--- src/rtl/audio_mix_pkg.sv ---
// Shared types and helpers for the audio effect mixer: FSM state encoding,
// source-index width derivation and the dry source index.
package audio_mix_pkg;

  typedef enum logic [1:0] {
    IDLE   = 2'd0,
    CALC_L = 2'd1,
    CALC_R = 2'd2,
    OUT    = 2'd3
  } mix_state_t;

  localparam int SRC_DRY = 0;

  // Source index covers dry plus every effect input.
  function automatic int src_width(input int n_fx);
    return (n_fx < 1) ? 1 : $clog2(n_fx + 1);
  endfunction

endpackage

--- src/rtl/audio_mix_sel_sync.sv ---
// Two-flop synchroniser for the raw effect-select switches, with an optional
// stability filter enabled by AUDIO_MIX_DEBOUNCE_EN.
module audio_mix_sel_sync #(
  parameter int N               = 3,
  parameter int DEBOUNCE_CYCLES = 1000000
) (
  input  logic         CLOCK_50,
  input  logic         rst,
  input  logic [N-1:0] sel,
  output logic [N-1:0] sel_stable
);

  logic [N-1:0] sync1, sync2;

  always_ff @(posedge CLOCK_50 or negedge rst) begin
    if (!rst) begin
      sync1 <= '0;
      sync2 <= '0;
    end else begin
      sync1 <= sel;
      sync2 <= sync1;
    end
  end

`ifdef AUDIO_MIX_DEBOUNCE_EN
  logic [N-1:0] cand;
  logic [19:0]  deb_cnt;

  // Down-counter reloads on every change; the candidate is promoted only at terminal count.
  always_ff @(posedge CLOCK_50 or negedge rst) begin
    if (!rst) begin
      cand       <= '0;
      deb_cnt    <= '0;
      sel_stable <= '0;
    end else begin
      cand <= sync2;
      if (sync2 != cand)
        deb_cnt <= 20'(DEBOUNCE_CYCLES - 1);
      else if (deb_cnt != 20'd0)
        deb_cnt <= deb_cnt - 20'd1;
      else
        sel_stable <= cand;
    end
  end
`else
  assign sel_stable = sync2;
`endif

endmodule

--- src/rtl/audio_effect_mixer.sv ---
// Stereo dry/effect selector with linear crossfade on source change.
// Optional select debounce: AUDIO_MIX_DEBOUNCE_EN.
//
// state  | meaning
// IDLE   | wait for sample_valid, capture old/new samples, maybe start fade
// CALC_L | mix left channel through the shared multiply-add
// CALC_R | mix right channel, register mix_out, pulse out_valid
// OUT    | advance fade counter, end fade on last step
module audio_effect_mixer
  import audio_mix_pkg::*;
#(
  parameter int W               = 16,
  parameter int N_FX            = 3,
  parameter int FADE_LOG2       = 4,
  parameter int DEBOUNCE_CYCLES = 1000000,
  localparam int SRC_W          = src_width(N_FX)
) (
  input  logic                  CLOCK_50,
  input  logic                  rst,
  input  logic [N_FX-1:0]       sel,
  input  logic                  sample_valid,
  input  logic [2*W-1:0]        dry_in,
  input  logic [N_FX*2*W-1:0]   fx_in,
  output logic [2*W-1:0]        mix_out,
  output logic                  out_valid,
  output logic [SRC_W-1:0]      active_src,
  output logic                  fading,
  output logic                  overrun
);

  localparam int F  = 1 << FADE_LOG2;
  localparam int GW = FADE_LOG2 + 1;
  localparam int PW = W + FADE_LOG2 + 2;

  mix_state_t           state;
  logic [N_FX-1:0]      sel_stable;
  logic [SRC_W-1:0]     req_src, cur_src, old_src;
  logic [FADE_LOG2-1:0] fade_cnt;
  logic [2*W-1:0]       old_smp, new_smp;
  logic signed [W-1:0]  res_l, mix_y, ch_old, ch_new;
  logic [GW-1:0]        g_new, g_old;
  logic signed [PW-1:0] acc;

  audio_mix_sel_sync #(
    .N               (N_FX),
    .DEBOUNCE_CYCLES (DEBOUNCE_CYCLES)
  ) u_sel_sync (
    .CLOCK_50   (CLOCK_50),
    .rst        (rst),
    .sel        (sel),
    .sel_stable (sel_stable)
  );

  function automatic logic [2*W-1:0] pick_src(input logic [SRC_W-1:0] s,
                                              input logic [2*W-1:0] dry,
                                              input logic [N_FX*2*W-1:0] fx);
    pick_src = dry;
    for (int k = 0; k < N_FX; k++)
      if (s == SRC_W'(k + 1)) pick_src = fx[k*2*W +: 2*W];
  endfunction

  // Only a one-hot select picks an effect; anything else falls back to dry.
  always_comb begin
    req_src = SRC_W'(SRC_DRY);
    if (sel_stable != '0 && (sel_stable & (sel_stable - 1'b1)) == '0)
      for (int k = 0; k < N_FX; k++)
        if (sel_stable[k]) req_src = SRC_W'(k + 1);
  end

  always_comb begin
    g_new  = fading ? (GW'(fade_cnt) + 1'b1) : GW'(F);
    g_old  = GW'(F) - g_new;
    ch_old = (state == CALC_L) ? old_smp[2*W-1:W] : old_smp[W-1:0];
    ch_new = (state == CALC_L) ? new_smp[2*W-1:W] : new_smp[W-1:0];
    acc    = PW'(ch_old) * PW'($signed({1'b0, g_old}))
           + PW'(ch_new) * PW'($signed({1'b0, g_new}));
    mix_y  = W'(acc >>> FADE_LOG2);
  end

  assign active_src = cur_src;

  always_ff @(posedge CLOCK_50 or negedge rst) begin
    if (!rst) begin
      state     <= IDLE;
      cur_src   <= SRC_W'(SRC_DRY);
      old_src   <= SRC_W'(SRC_DRY);
      fade_cnt  <= '0;
      fading    <= 1'b0;
      old_smp   <= '0;
      new_smp   <= '0;
      res_l     <= '0;
      mix_out   <= '0;
      out_valid <= 1'b0;
      overrun   <= 1'b0;
    end else begin
      out_valid <= 1'b0;
      if (sample_valid && state != IDLE) overrun <= 1'b1;
      case (state)
        IDLE: begin
          if (sample_valid) begin
            // The capturing sample is already the first step of a new fade.
            if (!fading && req_src != cur_src) begin
              old_src  <= cur_src;
              cur_src  <= req_src;
              fade_cnt <= '0;
              fading   <= 1'b1;
              old_smp  <= pick_src(cur_src, dry_in, fx_in);
              new_smp  <= pick_src(req_src, dry_in, fx_in);
            end else begin
              old_smp  <= pick_src(old_src, dry_in, fx_in);
              new_smp  <= pick_src(cur_src, dry_in, fx_in);
            end
            state <= CALC_L;
          end
        end
        CALC_L: begin
          res_l <= mix_y;
          state <= CALC_R;
        end
        CALC_R: begin
          mix_out   <= {res_l, mix_y};
          out_valid <= 1'b1;
          state     <= OUT;
        end
        OUT: begin
          if (fading) begin
            if (fade_cnt == FADE_LOG2'(F - 1)) begin
              fading   <= 1'b0;
              fade_cnt <= '0;
            end else begin
              fade_cnt <= fade_cnt + 1'b1;
            end
          end
          state <= IDLE;
        end
        default: state <= IDLE;
      endcase
    end
  end

endmodule
--- config.mk ---
export PLATFORM = asap7
export DESIGN_NAME = audio_effect_mixer
export DESIGN_NICKNAME = d
export VERILOG_FILES = /design/src/rtl/audio_mix_pkg.sv /design/src/rtl/audio_mix_sel_sync.sv /design/src/rtl/audio_effect_mixer.sv
export SDC_FILE = /design/constraint.sdc
export NUM_CORES = 1
export LEC_CHECK = 0
export ABC_CLOCK_PERIOD_IN_PS = 830
export BUFFER_PORTS_ARGS = -buffer_cell BUFx2_ASAP7_75t_R
export CORE_MARGIN = 1.2
export CORE_UTILIZATION = 55
export CORNER = TC
export DETAILED_ROUTE_END_ITERATION = 8
export PLACE_DENSITY = 0.9
export SETUP_SLACK_MARGIN = 20.0
export SLEW_MARGIN = 20
export SYNTH_ARGS = -nofsm -noshare
export SYNTH_HDL_FRONTEND = slang
export SYNTH_SLANG_ARGS = --single-unit
--- constraint.sdc ---
# times in ps, capacitances in fF
create_clock -name CLOCK_50 -period 830 [get_ports CLOCK_50]
set_input_delay 83 -clock CLOCK_50 [delete_from_list [all_inputs] [get_ports CLOCK_50]]
set_output_delay 83 -clock CLOCK_50 [all_outputs]
set_load 5 [all_outputs]
==> flow_summary.toml <==
[drt]
drc_errors = 0
via_count = 18300
route.antenna.remaining_nets = 0
routed_via_density = 7.71
route.detailed.wl_per_inst_um = 2.37
first_pass_iters = 5
detail_route.iter0.violations = 642
routed_wl_um = 5610

[yosys]
seq_area_frac_synth = 0.229
synth.distinct_cells = 38
synthCells = 1885
mappedNetlistArea_um2 = 217
synth_area_per_cell_um2 = 0.115
ys_seq_elements = 131
synth.yosys.warnings = 1

[clock_tree]
clock-root-buffer = "BUFx4_ASAP7_75t_R"
tritoncts = "done"
clkSlewWorstSetupHoldPaths_ps = 16
cts_buffers = 17
clkSinkCount = 131
htreeDepth = 4
clockBufferDepth = 2
insertion_delay_ps = 91

[setup_path]
timing.critical_path.arrival_ps = 941
path_class = "reg2reg"
crit_path_start_kind = "flip-flop"
critPathCaptureType = "flip-flop"
cp.required_ps = 900
path_max_fanout = 7

[sta]
final-setup-viol-count = 7
final_hold_viol_count = 0
finalWorstPathRequiredPeriod_ps = 871
unrepaired_setup_endpoints_after_global_routing = "yes"
worst_slack_ps = -41.1
slew_violations = 0
worst_hold_slack_ps = 12.4
worst_pin_slew_ps = 252
maxSlewHeadroom = 0.212
max_clock_freq_ghz = 1.15
timing.clock.skew_ps = 6.48
min_period_over_period = 1.05
timing.setup.tns_ps = -177

[global_route]
grt_max_degree = 130
wire_length_of_the_first_global_routing_pass_um = 8430
global_route.overflow_total = 0
first_global_vias = 16400
grt_use_total = 0.129

[run_status]
outcome = "complete, but fails checks"
failed_checks = "setup timing"

[floorplan]
floorplan.rows = 73
die_height_um = 22.3
die_x_um = 22.3
placeableCoreArea_um2 = 391
top_level_ports = 171
dieArea_um2 = 496
initial_core_util = 0.556

[placement]
dp.cells = 2270
numPortBuffers = 170
place_hpwl_um = 4010
finalWeightedCongestion = 0.606
post-place-ws_ps = -23.9

[final_layout]
multi_input_area_um2 = 145
layout.area.seq_um2 = 49.7
antenna_cells_inserted = 0
syn_to_final_growth_pct = 15.4
layout.nets = 2434
layout-drive-gt1-share = 0.444
fillCellCount = 1712
stdcell_count = 2371

[job]
cap_violations = 0

[min_path]
hold_path_class = "in2reg"
critical path: stages, from the launching register on:
cell,delay [ps]
DFFASRHQNx1_ASAP7_75t_R,82
BUFx3_ASAP7_75t_R,32
INVx2_ASAP7_75t_R,15
OR3x1_ASAP7_75t_R,22
OA21x2_ASAP7_75t_R,33
AND2x2_ASAP7_75t_R,28
FAx1_ASAP7_75t_R,61
XOR2x2_ASAP7_75t_R,47
FAx1_ASAP7_75t_R,51
INVx1_ASAP7_75t_R,25
FAx1_ASAP7_75t_R,41
INVx1_ASAP7_75t_R,18
FAx1_ASAP7_75t_R,70
BUFx3_ASAP7_75t_R,32
XNOR2x2_ASAP7_75t_R,34
OA31x2_ASAP7_75t_R,29
OA31x2_ASAP7_75t_R,30
OA222x2_ASAP7_75t_R,38
OA222x2_ASAP7_75t_R,36
OR2x2_ASAP7_75t_R,23
MAJx2_ASAP7_75t_R,27
MAJx2_ASAP7_75t_R,27
XNOR2x1_ASAP7_75t_R,23
OA21x2_ASAP7_75t_R,24
cell usage after synthesis:
master | instances | area [um2]
AOI22x1_ASAP7_75t_R | 13 | 1.90
AND2x2_ASAP7_75t_R | 187 | 16.4
OA31x2_ASAP7_75t_R | 3 | 0.656
AO221x1_ASAP7_75t_R | 2 | 0.292
BUFx3_ASAP7_75t_R | 4 | 0.350
XOR2x2_ASAP7_75t_R | 27 | 4.33
AOI211x1_ASAP7_75t_R | 2 | 0.350
OA211x2_ASAP7_75t_R | 228 | 26.6
OR3x1_ASAP7_75t_R | 99 | 8.66
XNOR2x1_ASAP7_75t_R | 2 | 0.350
XNOR2x2_ASAP7_75t_R | 54 | 8.66
AO21x1_ASAP7_75t_R | 96 | 8.40
OA222x2_ASAP7_75t_R | 3 | 0.525
NAND3x1_ASAP7_75t_R | 2 | 0.321
DFFASRHQNx1_ASAP7_75t_R | 131 | 49.7
INVx1_ASAP7_75t_R | 311 | 13.6
OA22x2_ASAP7_75t_R | 6 | 0.875
AO22x1_ASAP7_75t_R | 4 | 0.525
OR5x1_ASAP7_75t_R | 1 | 0.117
NAND2x1_ASAP7_75t_R | 184 | 16.1
AO211x2_ASAP7_75t_R | 1 | 0.233
BUFx4_ASAP7_75t_R | 1 | 0.102
AND3x1_ASAP7_75t_R | 41 | 3.59
NOR2x2_ASAP7_75t_R | 1 | 0.146
BUFx2_ASAP7_75t_R | 124 | 9.04
AND4x1_ASAP7_75t_R | 2 | 0.204
TIEHIx1_ASAP7_75t_R | 1 | 0.0437
OR2x2_ASAP7_75t_R | 48 | 4.20
FAx1_ASAP7_75t_R | 87 | 17.8
OAI22x1_ASAP7_75t_R | 1 | 0.146
AOI221x1_ASAP7_75t_R | 1 | 0.204
OA21x2_ASAP7_75t_R | 59 | 6.02
AOI21x1_ASAP7_75t_R | 65 | 7.58
OAI21x1_ASAP7_75t_R | 8 | 0.933
INVx2_ASAP7_75t_R | 1 | 0.0583
OR4x1_ASAP7_75t_R | 5 | 0.510
NOR2x1_ASAP7_75t_R | 63 | 5.51
MAJx2_ASAP7_75t_R | 17 | 2.23
cell usage in the layout, fill, tap and decap left out, types with 54 or more instances in the layout:
cell                     count
AND2x2_ASAP7_75t_R         182
TIEHIx1_ASAP7_75t_R        131
FAx1_ASAP7_75t_R            87
XNOR2x2_ASAP7_75t_R         54
AO21x1_ASAP7_75t_R          95
OA211x2_ASAP7_75t_R        228
NAND2x1_ASAP7_75t_R        181
NOR2x1_ASAP7_75t_R          59
DFFASRHQNx1_ASAP7_75t_R    131
OR3x1_ASAP7_75t_R           99
AOI21x1_ASAP7_75t_R         65
INVx1_ASAP7_75t_R          307
BUFx3_ASAP7_75t_R          104
BUFx2_ASAP7_75t_R          175
OA21x2_ASAP7_75t_R          59
path summary, 6_finish.rpt:
path | startpoint | to | slack (ps) | cells after the start
max in group asynchronous | rst | new_smp[9]$_DFFE_PN0P_ | 639 | 2
min in group asynchronous | rst | mix_out[0]$_DFFE_PN0P_ | 27 | 1
min reg2reg | u_sel_sync.sync1[0]$_DFF_PN0_ | u_sel_sync.sel_stable[0]$_DFF_PN0_ | 47 | 1
min | sel[1] | u_sel_sync.sync1[1]$_DFF_PN0_ | 12 | 2
max reg2reg | state[1]$_DFFE_PN0P_ | mix_out[15]$_DFFE_PN0P_ | -41 | 23
max | state[1]$_DFFE_PN0P_ | mix_out[15]$_DFFE_PN0P_ | -41 | 23
timing repair:
item | CTS | global route
setup buffers | 27 | 27
endpoints found under the setup margin | 7 | 14
hold buffers | 3 | 0
resized for setup | 8 | 8
pin swaps | 30 | 40
endpoints found under the hold margin | 3 | 0
gates cloned | 2 | 2
layer usage:
metal	wire (um)	track usage
M6	0	0
M4	870	0.0385
M7	0	0
M5	182	0.0274
M2	1610	0.279
M3	2950	0.278
logic make-up after synthesis:
family | count (synthesis) | share of synthesized area
AOI/OAI and AO/OA | 492 | 0.254
xor gates and xnor gates | 83 | 0.0614
adders and majority gates | 104 | 0.0921
buffers and inverters | 441 | 0.107
DFF | 131 | 0.229
other | 1 | 0.000201
and+or+nand+nor | 633 | 0.257
flip-flops by register name (all words and copies together), names as in the netlist:
signal,count
mix_out,32
new_smp,32
old_smp,32
res_l,16
fade_cnt,4
u_sel_sync.sel_stable,3
u_sel_sync.sync1,3
active_src,2
old_src,2
state,2
fading,1
out_valid,1
overrun,1
metrics by stage:
stage	area [um2]	utilization
after global routing	251	0.641
after detailed placement	237	0.607
after CTS	245	0.628
after global placement	237	0.607
after floorplan	224	-
final	251	0.641
final cells by class:
type                       count  area share
multi-input combinational   1313       0.579
sequential                   131       0.198
timing repair buffer         306       0.108
inverter                     312      0.0549
tie                          131      0.0229
tap                          146      0.0170
clock buffer                  21      0.0161
clock inverter                10     0.00361
timing repair inverter         1    0.000233
Power is not shown: default switching activity piles up to over one toggle a cycle in this logic, so the estimate is an artifact.
